File: src/rtl/ifetch_ctrl.sv
// Instruction fetch controller: accepts a fetch address from the PC stage,
// translates it through the IMMU, reads the instruction bus, and presents the
// fetched word to decode until it is consumed or flushed. Misaligned fetch
// addresses bypass translation and surface as an address-error instruction.
module ifetch_ctrl (
  input  logic        clk,
  input  logic        rst,
  input  logic        pc_valid,
  input  logic [31:0] pc_vaddr,
  output logic        pc_ready,
  input  logic        flush,
  input  logic        stall,
  output logic        immu_en,
  output logic [31:0] immu_vaddr,
  input  logic        immu_rdy,
  input  logic [31:0] immu_paddr,
  output logic        ibus_en,
  output logic [31:0] ibus_addr,
  input  logic        ibus_rdy,
  input  logic [31:0] ibus_rdata,
  output logic        inst_valid,
  output logic [31:0] inst_pc,
  output logic [31:0] inst,
  output logic        inst_adel
);

  typedef enum logic [2:0] {
    S_IDLE,
    S_XLAT,
    S_BUS,
    S_HOLD,
    S_XDRAIN,
    S_BDRAIN
  } state_e;

  state_e      state_q, state_d;
  logic        immu_en_q, immu_en_d;
  logic [31:0] immu_vaddr_q, immu_vaddr_d;
  logic        ibus_en_q, ibus_en_d;
  logic [31:0] ibus_addr_q, ibus_addr_d;
  logic        inst_valid_q, inst_valid_d;
  logic [31:0] inst_pc_q, inst_pc_d;
  logic [31:0] inst_q, inst_d;
  logic        inst_adel_q, inst_adel_d;
  logic        accept;

  // Address is only taken when idle and not being flushed in the same cycle.
  always_comb begin
    pc_ready = (state_q == S_IDLE) && !flush;
    accept   = pc_valid && pc_ready;
  end

  // Next-state and registered-output computation; unchanged fields hold.
  always_comb begin
    state_d      = state_q;
    immu_en_d    = immu_en_q;
    immu_vaddr_d = immu_vaddr_q;
    ibus_en_d    = ibus_en_q;
    ibus_addr_d  = ibus_addr_q;
    inst_valid_d = inst_valid_q;
    inst_pc_d    = inst_pc_q;
    inst_d       = inst_q;
    inst_adel_d  = inst_adel_q;

    unique case (state_q)
      S_IDLE: begin
        if (accept) begin
          inst_pc_d = pc_vaddr;
          if (pc_vaddr[1:0] == 2'b00) begin
            immu_vaddr_d = pc_vaddr;
            immu_en_d    = 1'b1;
            state_d      = S_XLAT;
          end else begin
            inst_valid_d = 1'b1;
            inst_adel_d  = 1'b1;
            inst_d       = '0;
            state_d      = S_HOLD;
          end
        end
      end
      S_XLAT: begin
        // A flush may not drop an open request; it either completes now
        // (result discarded) or is drained before returning idle.
        if (immu_rdy) begin
          immu_en_d = 1'b0;
          if (flush) begin
            state_d = S_IDLE;
          end else begin
            ibus_en_d   = 1'b1;
            ibus_addr_d = immu_paddr;
            state_d     = S_BUS;
          end
        end else if (flush) begin
          state_d = S_XDRAIN;
        end
      end
      S_BUS: begin
        if (ibus_rdy) begin
          ibus_en_d = 1'b0;
          if (flush) begin
            state_d = S_IDLE;
          end else begin
            inst_d       = ibus_rdata;
            inst_valid_d = 1'b1;
            inst_adel_d  = 1'b0;
            state_d      = S_HOLD;
          end
        end else if (flush) begin
          state_d = S_BDRAIN;
        end
      end
      S_HOLD: begin
        if (flush || !stall) begin
          inst_valid_d = 1'b0;
          state_d      = S_IDLE;
        end
      end
      S_XDRAIN: begin
        if (immu_rdy) begin
          immu_en_d = 1'b0;
          state_d   = S_IDLE;
        end
      end
      S_BDRAIN: begin
        if (ibus_rdy) begin
          ibus_en_d = 1'b0;
          state_d   = S_IDLE;
        end
      end
      default: state_d = S_IDLE;
    endcase
  end

  // State and output registers, cleared asynchronously by reset.
  always_ff @(posedge clk or negedge rst) begin
    if (!rst) begin
      state_q      <= S_IDLE;
      immu_en_q    <= 1'b0;
      immu_vaddr_q <= '0;
      ibus_en_q    <= 1'b0;
      ibus_addr_q  <= '0;
      inst_valid_q <= 1'b0;
      inst_pc_q    <= '0;
      inst_q       <= '0;
      inst_adel_q  <= 1'b0;
    end else begin
      state_q      <= state_d;
      immu_en_q    <= immu_en_d;
      immu_vaddr_q <= immu_vaddr_d;
      ibus_en_q    <= ibus_en_d;
      ibus_addr_q  <= ibus_addr_d;
      inst_valid_q <= inst_valid_d;
      inst_pc_q    <= inst_pc_d;
      inst_q       <= inst_d;
      inst_adel_q  <= inst_adel_d;
    end
  end

  // Registered outputs.
  always_comb begin
    immu_en    = immu_en_q;
    immu_vaddr = immu_vaddr_q;
    ibus_en    = ibus_en_q;
    ibus_addr  = ibus_addr_q;
    inst_valid = inst_valid_q;
    inst_pc    = inst_pc_q;
    inst       = inst_q;
    inst_adel  = inst_adel_q;
  end

endmodule

File: config.mk
export PLATFORM = ihp-sg13g2
export DESIGN_NAME = ifetch_ctrl
export DESIGN_NICKNAME = d
export VERILOG_FILES = /design/src/rtl/ifetch_ctrl.sv
export SDC_FILE = /design/constraint.sdc
export NUM_CORES = 1
export LEC_CHECK = 0
export ABC_AREA = 0
export BUFFER_PORTS_ARGS = -buffer_cell sg13g2_buf_2
export CAP_MARGIN = 20
export CORE_UTILIZATION = 49
export CTS_BUF_LIST = sg13g2_buf_4 sg13g2_buf_8 sg13g2_buf_16
export DETAILED_ROUTE_END_ITERATION = 10
export PLACE_DENSITY = 0.91
export SKIP_CTS_REPAIR_TIMING = 1
export SYNTH_ARGS = -nofsm -noshare
export SYNTH_HDL_FRONTEND = slang
export SYNTH_SLANG_ARGS = --single-unit
File: constraint.sdc
create_clock -name clk -period 1.7 [get_ports clk]
set_clock_uncertainty 0.15 [all_clocks]
set_input_delay 0.085 -clock clk [delete_from_list [all_inputs] [get_ports clk]]
set_output_delay 0.085 -clock clk [all_outputs]
set_load 0.02 [all_outputs]
File: ihp-sg13g2_excerpts/config.mk
# Some lines of ihp-sg13g2/config.mk
# A value set with ?= is a default, which the design's own settings replace.
export DONT_USE_CELLS += \
sg13g2_lgcp_1 \
sg13g2_sighold \
sg13g2_slgcp_1 \
sg13g2_dfrbp_2
export CORE_MARGIN ?= 17.5
export PLACE_DENSITY ?= 0.65
export MIN_ROUTING_LAYER    ?= Metal2
export MAX_ROUTING_LAYER    ?= Metal5
File: ihp-sg13g2_excerpts/tech.lef
# Some lines of ihp-sg13g2/lef/sg13g2_tech.lef
LAYER Metal2
  TYPE ROUTING ;
  DIRECTION VERTICAL ;
  PITCH 0.48 ;
  WIDTH 0.20 ;
END Metal2
LAYER Metal3
  TYPE ROUTING ;
  DIRECTION HORIZONTAL ;
  PITCH 0.42 ;
  WIDTH 0.20 ;
END Metal3
LAYER Metal4
  TYPE ROUTING ;
  DIRECTION VERTICAL ;
  PITCH 0.48 ;
  WIDTH 0.20 ;
END Metal4
LAYER Metal5
  TYPE ROUTING ;
  DIRECTION HORIZONTAL ;
  PITCH 0.42 ;
  WIDTH 0.20 ;
END Metal5
# Some lines of ihp-sg13g2/lef/sg13g2_stdcell.lef
SITE CoreSite
  CLASS CORE ;
  SIZE 0.48 BY 3.78 ;
END CoreSite
File: ihp-sg13g2_excerpts/setRC.tcl
# Some lines of ihp-sg13g2/setRC.tcl
# Resistance in kohm and capacitance in pF, per um of wire. Final timing uses extracted values instead.
set_layer_rc -layer Metal2 -resistance 2.53519E-03 -capacitance 1.69121E-04
set_layer_rc -layer Metal3 -resistance 1.54329E-03 -capacitance 1.82832E-04
set_layer_rc -layer Metal4 -resistance 6.31424E-04 -capacitance 1.66454E-04
set_layer_rc -layer Metal5 -resistance 6.84051E-04 -capacitance 8.57431E-05
set_wire_rc -signal -resistance 2.07259E-03 -capacitance 1.73072E-04
set_wire_rc -clock -resistance 2.48603E-03 -capacitance 1.44812E-04
File: ihp-sg13g2_excerpts/cells.lib
/* Parts of the Liberty data used for synthesis and timing (excerpt, values as in the source). It
   holds, for a selection of cell families, the type with the most total area after synthesis. Some
   cells of the worst setup path after layout are included. Delay tables are given for some arcs of
   that path, cut to the rows and columns near its slews and loads. Where several tables fit an
   arc's edges, the slowest sets its delay; tables that set no delay on this path are left out.
   Further tables are examples, with their first few index points only. Other cells, attributes and
   tables are omitted. */
/* ihp-sg13g2/lib/sg13g2_stdcell_typ_1p20V_25C.lib */
library (sg13g2_stdcell_typ_1p20V_25C) {
  delay_model : table_lookup;
  capacitive_load_unit (1,pf);
  leakage_power_unit : "1pW";
  time_unit : "1ns";
  voltage_unit : "1V";
  nom_temperature : 25;
  nom_voltage : 1.2;
  operating_conditions (sg13g2_stdcell_typ_1p20V_25C) {
    process : 1;
    temperature : 25;
    voltage : 1.2;
  }
  power_lut_template (POWER_7x7ds1) {
    variable_1 : input_transition_time;
    variable_2 : total_output_net_capacitance;
  }
  lu_table_template (TIMING_DELAY_7x7ds1) {
    variable_1 : input_net_transition;
    variable_2 : total_output_net_capacitance;
  }
  power_lut_template (passive_POWER_7x1ds1) {
    variable_1 : input_transition_time;
  }
  cell (sg13g2_a22oi_1) {
    area : 10.8486;
    cell_leakage_power : 138.865;
    pin (Y) {
      direction : "output";
      function : "!((A1*A2)+(B1*B2))";
      timing () {
        related_pin : "A2";
        timing_sense : negative_unate;
        timing_type : combinational;
        when : "(A1 * B1)";
        cell_fall (TIMING_DELAY_7x7ds1) {
          index_1 ("0.0186, 0.0966, 0.174");
          index_2 ("0.001, 0.0234");
          values ( \
            "0.0483823, 0.143352", \
            "0.0785711, 0.180684", \
            "0.0991092, 0.213344" \
          );
        }
      }
    }
    pin (A1) {
      direction : "input";
      capacitance : 0.00310361;
    }
    pin (A2) {
      direction : "input";
      capacitance : 0.00309569;
    }
    pin (B1) {
      direction : "input";
      capacitance : 0.00303787;
    }
    pin (B2) {
      direction : "input";
      capacitance : 0.00301539;
    }
  }
  cell (sg13g2_buf_1) {
    area : 7.2576;
    pin (X) {
      direction : "output";
      function : "A";
      timing () {
        related_pin : "A";
        timing_sense : positive_unate;
        timing_type : combinational;
        cell_rise (TIMING_DELAY_7x7ds1) {
          index_1 ("0.0966, 0.174, 0.3294");
          index_2 ("0.0234, 0.039");
          values ( \
            "0.149228, 0.192875", \
            "0.170779, 0.214343", \
            "0.202704, 0.246186" \
          );
        }
        cell_fall (TIMING_DELAY_7x7ds1) {
          index_1 ("0.0966, 0.174, 0.3294");
          index_2 ("0.001, 0.0234");
          values ( \
            "0.0854813, 0.142136", \
            "0.105421, 0.163464", \
            "0.132725, 0.194589" \
          );
        }
      }
    }
    pin (A) {
      direction : "input";
      capacitance : 0.00226339;
    }
  }
  cell (sg13g2_dfrbpq_1) {
    area : 48.9888;
    cell_leakage_power : 510.516;
    pin (Q) {
      direction : "output";
      function : "IQ";
      timing () {
        related_pin : "CLK";
        timing_sense : non_unate;
        timing_type : rising_edge;
        cell_fall (TIMING_DELAY_7x7ds1) {
          index_1 ("0.0186, 0.0966");
          index_2 ("0.039, 0.0648");
          values ( \
            "0.243731, 0.300859", \
            "0.281603, 0.338701" \
          );
        }
      }
    }
    pin (CLK) {
      direction : "input";
      capacitance : 0.00276968;
      internal_power () {
        rise_power (passive_POWER_7x1ds1) {
          index_1 ("0.0186, 0.0966, 0.174");
          values ( \
            "0.0110468, 0.0106605, 0.0106869" \
          );
        }
      }
    }
    pin (D) {
      direction : "input";
      capacitance : 0.00141962;
    }
    pin (RESET_B) {
      direction : "input";
      capacitance : 0.00508666;
    }
    ff (IQ,IQN) {
      clear : "RESET_B'";
      clocked_on : "CLK";
      next_state : "D";
    }
  }
  cell (sg13g2_inv_1) {
    area : 5.4432;
    pin (Y) {
      direction : "output";
      function : "!(A)";
      timing () {
        related_pin : "A";
        timing_sense : negative_unate;
        timing_type : combinational;
        cell_rise (TIMING_DELAY_7x7ds1) {
          index_1 ("0.0186, 0.0966");
          index_2 ("0.001, 0.0234");
          values ( \
            "0.0205647, 0.0848969", \
            "0.0398334, 0.127379" \
          );
        }
      }
    }
    pin (A) {
      direction : "input";
      capacitance : 0.00286745;
    }
  }
  cell (sg13g2_mux2_1) {
    area : 18.144;
    cell_leakage_power : 246.339;
    pin (X) {
      direction : "output";
      function : "(!S*A0)+(S*A1)";
      internal_power () {
        related_pin : "S";
        rise_power (POWER_7x7ds1) {
          index_1 ("0.0186, 0.0966");
          index_2 ("0.001, 0.0234");
          values ( \
            "0.00907677, 0.00945737", \
            "0.00898543, 0.00934673" \
          );
        }
      }
    }
    pin (A0) {
      direction : "input";
      capacitance : 0.00278055;
    }
    pin (A1) {
      direction : "input";
      capacitance : 0.00288461;
    }
    pin (S) {
      direction : "input";
      capacitance : 0.00505031;
    }
  }
  cell (sg13g2_nor4_2) {
    area : 21.7728;
    pin (Y) {
      direction : "output";
      function : "!(A+B+C+D)";
      timing () {
        related_pin : "B";
        timing_sense : negative_unate;
        timing_type : combinational;
        cell_rise (TIMING_DELAY_7x7ds1) {
          index_1 ("0.0186, 0.0966");
          index_2 ("0.001, 0.0468");
          values ( \
            "0.106402, 0.381209", \
            "0.131772, 0.407908" \
          );
        }
      }
    }
    pin (A) {
      direction : "input";
      capacitance : 0.00575888;
    }
    pin (B) {
      direction : "input";
      capacitance : 0.00571716;
    }
    pin (C) {
      direction : "input";
      capacitance : 0.00567206;
    }
    pin (D) {
      direction : "input";
      capacitance : 0.00553397;
    }
  }
}
---- The excerpt's cells in the synthesized netlist ----
instances and area
  cell type                      number  area of all instances (sq um)
  dfrbpq_1                       135     6613.5
  mux2_1                         96      1741.8
  a22oi_1                        34      368.9
  inv_1                          37      201.4
  buf_1                          7       50.8
  nor4_2                         1       21.8
  types not in the excerpt (17)  63      595.1
  total                          373     9593.3

---- Slew, load and delay along the final worst setup path ----
Loads are pin plus wire capacitance. Wire resistance can move a delay away from a plain table lookup.
launch
  kind .................................... register to register
  clock arrival at the launching flip-flop .. 0.3533 ns
arc by arc
  cell type  timing arc  edge in and out  wire delay to the input (ns)  slew at the input (ns)  fanout  load (pF)  arc delay (ns)
  dfrbpq_1   CLK -> Q    rise -> fall     0.0000                        0.0230                  8       0.0410     0.2493
  buf_1      A -> X      fall -> fall     0.0008                        0.1305                  3       0.0186     0.1392
  nor4_2     B -> Y      fall -> rise     0.0001                        0.0676                  2       0.0094     0.1727
  buf_1      A -> X      rise -> rise     0.0001                        0.1466                  8       0.0384     0.2046
  buf_1      A -> X      rise -> rise     0.0004                        0.1620                  7       0.0325     0.1926
  buf_1      A -> X      rise -> rise     0.0005                        0.1387                  7       0.0348     0.1927
  a22oi_1    A2 -> Y     rise -> fall     0.0003                        0.1479                  1       0.0073     0.1230
  inv_1      A -> Y      fall -> rise     0.0001                        0.0786                  1       0.0093     0.0659
end of the path
  arrival time ............................ 1.6958 ns
  data required time ...................... 1.7808 ns
  path slack .............................. 0.0850 ns

==> reports/results.tsv <==
stage	metric	value	unit
timing	worst_slew_pin_slew	0.379	ns
global_routing	antenna_found_initial	0	
global_routing	grt_overflow	0	
critical_path	worstPathMaxFanout	8	
min_path	hp-class	in -> reg	
final_layout	area_growth	57.8	%
synthesis	syn_nets	476	
clocking	ctsHtreeMaxLevel	5	
routing	wirelength	27600	µm
final_layout	layout_commonest_cell	buf_2	
timing	hold_viol_final	0	
routing	avgViaCountPerCell	5.93	
placement	gp_congestion	0.603	
clocking	cts_tree	built	
placement	hpwl	18000	µm
timing	finalSetupViolCount	0	
critical_path	start_kind	flop	
synthesis	ys_seq_elements	135	
global_routing	grt_pass1_vias	4428	
die	rows	36	
power	p_clk_frac	0.266	
die	die_y	175	µm
routing	vias	4757	
timing	final.min_clock_period	1.61	ns
timing	totalNegativeSetupSlack	0	ns
power	switching_share	0.260	
placement	dp.cells	645	
final_layout	antenna_cells	0	
synthesis	synth.cell_area	9590	µm²
timing	drv_fanout	1	
synthesis	synth_area_leaders	dfrbpq_1 69%, mux2_1 18%, a22oi_1 3.8%	
final_layout	nets	900	
critical_path	end_kind	flop	
timing	maxSlewHeadroom	0.849	
die	dieWidth	175	µm
final_layout	postLayoutCellArea	15100	µm²
global_routing	grt_max_degree	17	
power	p_leak	0.418	µW
clocking	cts_root_buf	buf_8	
power	seqPwrFrac	0.472	
die	coreArea	18900	µm²
clocking	clockBufferDepth	3	
clocking	cts_sinks	135	
global_routing	grt_pass1_wl	34100	µm
critical_path	required	1.78	ns
synthesis	synth_top_cell_by_area	dfrbpq_1	
clocking	clock_latency	0.36	ns
power	power.density	982	nW/µm²
die	pin_count	236	
critical_path	crit_arrival	1.70	ns
timing	timing.hold.ws	0.00485	ns
global_routing	grt_use_total	0.0999	
final_layout	drive_gt1_frac	0.360	
synthesis	synthCells	373	
placement	dpl-instance-area	12000	µm²
timing	timing.final.crit_share	0.950	
die	start_util	0.507	
placement	io_buffers	235	
final_layout	fillers	588	
routing	drtIter0Drc	346	
run_status	status	finished, violations left	
power	p_switching	3870	µW
routing	drt_pre_antenna_iters	4	
critical_path	criticalPathCategory	reg -> reg	
routing	drc	0	
power	internal_power	11000	µW
power	p_comb_frac	0.262	
final_layout	layoutNonFillerInstCount	802	
critical_path	regToRegSetupSlack	0.09	ns
synthesis	yosysWarningCount	1	
timing	fmax	619	MHz
final_layout	multi_input_area	2570	µm²
routing	drt-wirelength-per-cell	34.4	µm
run_status	violations	max-fanout violations	
die	dieArea	30600	µm²
synthesis	synth.top_cell.area_share	0.689	
clocking	clk_pin_slew_worst_paths	0.02	ns
power	peakVddDrop	11.2	mV
synthesis	syn_area_per_cell	25.7	µm²
flow_run	cap_violations	0	
timing	finalMaxSlewViolations	0	
routing	ant_nets	0	
synthesis	synth_cell_types	23	
die	well_tap_count	0	
final_layout	final_cell_mix	238 x buf_2, 135 x dfrbpq_1, 101 x dlygate4sd3_1	
final_layout	seqCellArea	6610	µm²
synthesis	ys_seq_area_frac	0.689	
clocking	cts_buffers	49	
==> state kept, by name, indices dropped and copies added (netlist names) <==
signal and flops:
immu_vaddr 32, immu_en 1, state_q 3, inst_valid 1
ibus_addr 32, inst_adel 1, ibus_en 1, inst_pc 32
inst 32
==> Yosys cell counts <==
master / n
a21oi_1: 3
a22oi_1: 34
and2_1: 4
and3_1: 2
buf_1: 7
buf_2: 10
buf_4: 3
buf_8: 1
dfrbpq_1: 135
inv_1: 37
mux2_1: 96
nand2_1: 6
nand2b_1: 7
nand3_1: 1
nand3b_1: 1
nand4_1: 1
nor2_1: 9
nor2b_1: 2
nor3_1: 1
nor4_1: 2
nor4_2: 1
o21ai_1: 9
or3_1: 1
==> stage by stage <==
step                utilization  worst slack (ns)  total power [µW]
CTS                       0.712             0.147             14600
global placement          0.631             0.277             10500
finish                    0.799            0.0850             14900
floorplan                     -             0.397              8920
global route              0.799           -0.0216             15400
detailed placement        0.631             0.157             10700
==> power groups by stage <==
stage / registers, µW / logic [µW] / clock network, µW
finish: 7020 / 3900 / 3950
detailed placement: 7000 / 3650 / 0
global route: 7120 / 4160 / 4140
global placement: 6930 / 3550 / 0
CTS: 6990 / 3690 / 3960
floorplan: 7680 / 1240 / 0
==> final timing paths <==
| kind | start | to | depth (start not counted) |
|---|---|---|---|
| min | immu_rdy | immu_en | 5 |
| max in group asynchronous | rst | ibus_addr[14] | 4 |
| min reg2reg | immu_vaddr[0] | immu_vaddr[0] | 1 |
| max reg2reg | state_q[2] | inst[25] | 7 |
| max | state_q[2] | inst[25] | 7 |
| min in group asynchronous | rst | state_q[1] | 3 |
==> kinds of logic (layout without fill, tap and decap cells) <==
group                  count (synthesis)  count (layout)  share of synthesized area
buffers and inverters                 58             487                     0.0427
AO/OA/AOI/OAI                         46              46                     0.0498
AND/OR/NAND/NOR                       38              38                     0.0365
multiplexers                          96              96                      0.182
flip-flops                           135             135                      0.689
==> worst max-delay path: stages, from the launching register on <==
cell,delay (ns)
dfrbpq_1,0.25
buf_1,0.14
nor4_2,0.17
buf_1,0.20
buf_1,0.19
buf_1,0.19
a22oi_1,0.12
inv_1,0.07
==> per-layer routing <==
layer   up-vias  GRT usage  wire [µm]
Metal1     2262          -          -
Metal2     2251      0.266      15500
Metal3      244      0.146      10100
Metal4        0    0.00118       1990
Metal5        -          0          0
==> cell type report <==
type	instances	area share
multi-input combinational	180	0.170
sequential	135	0.437
timing repair buffer	394	0.278
inverter	37	0.0133
clock inverter	7	0.00252
clock buffer	49	0.0993
(Power assumes the default switching activity.)
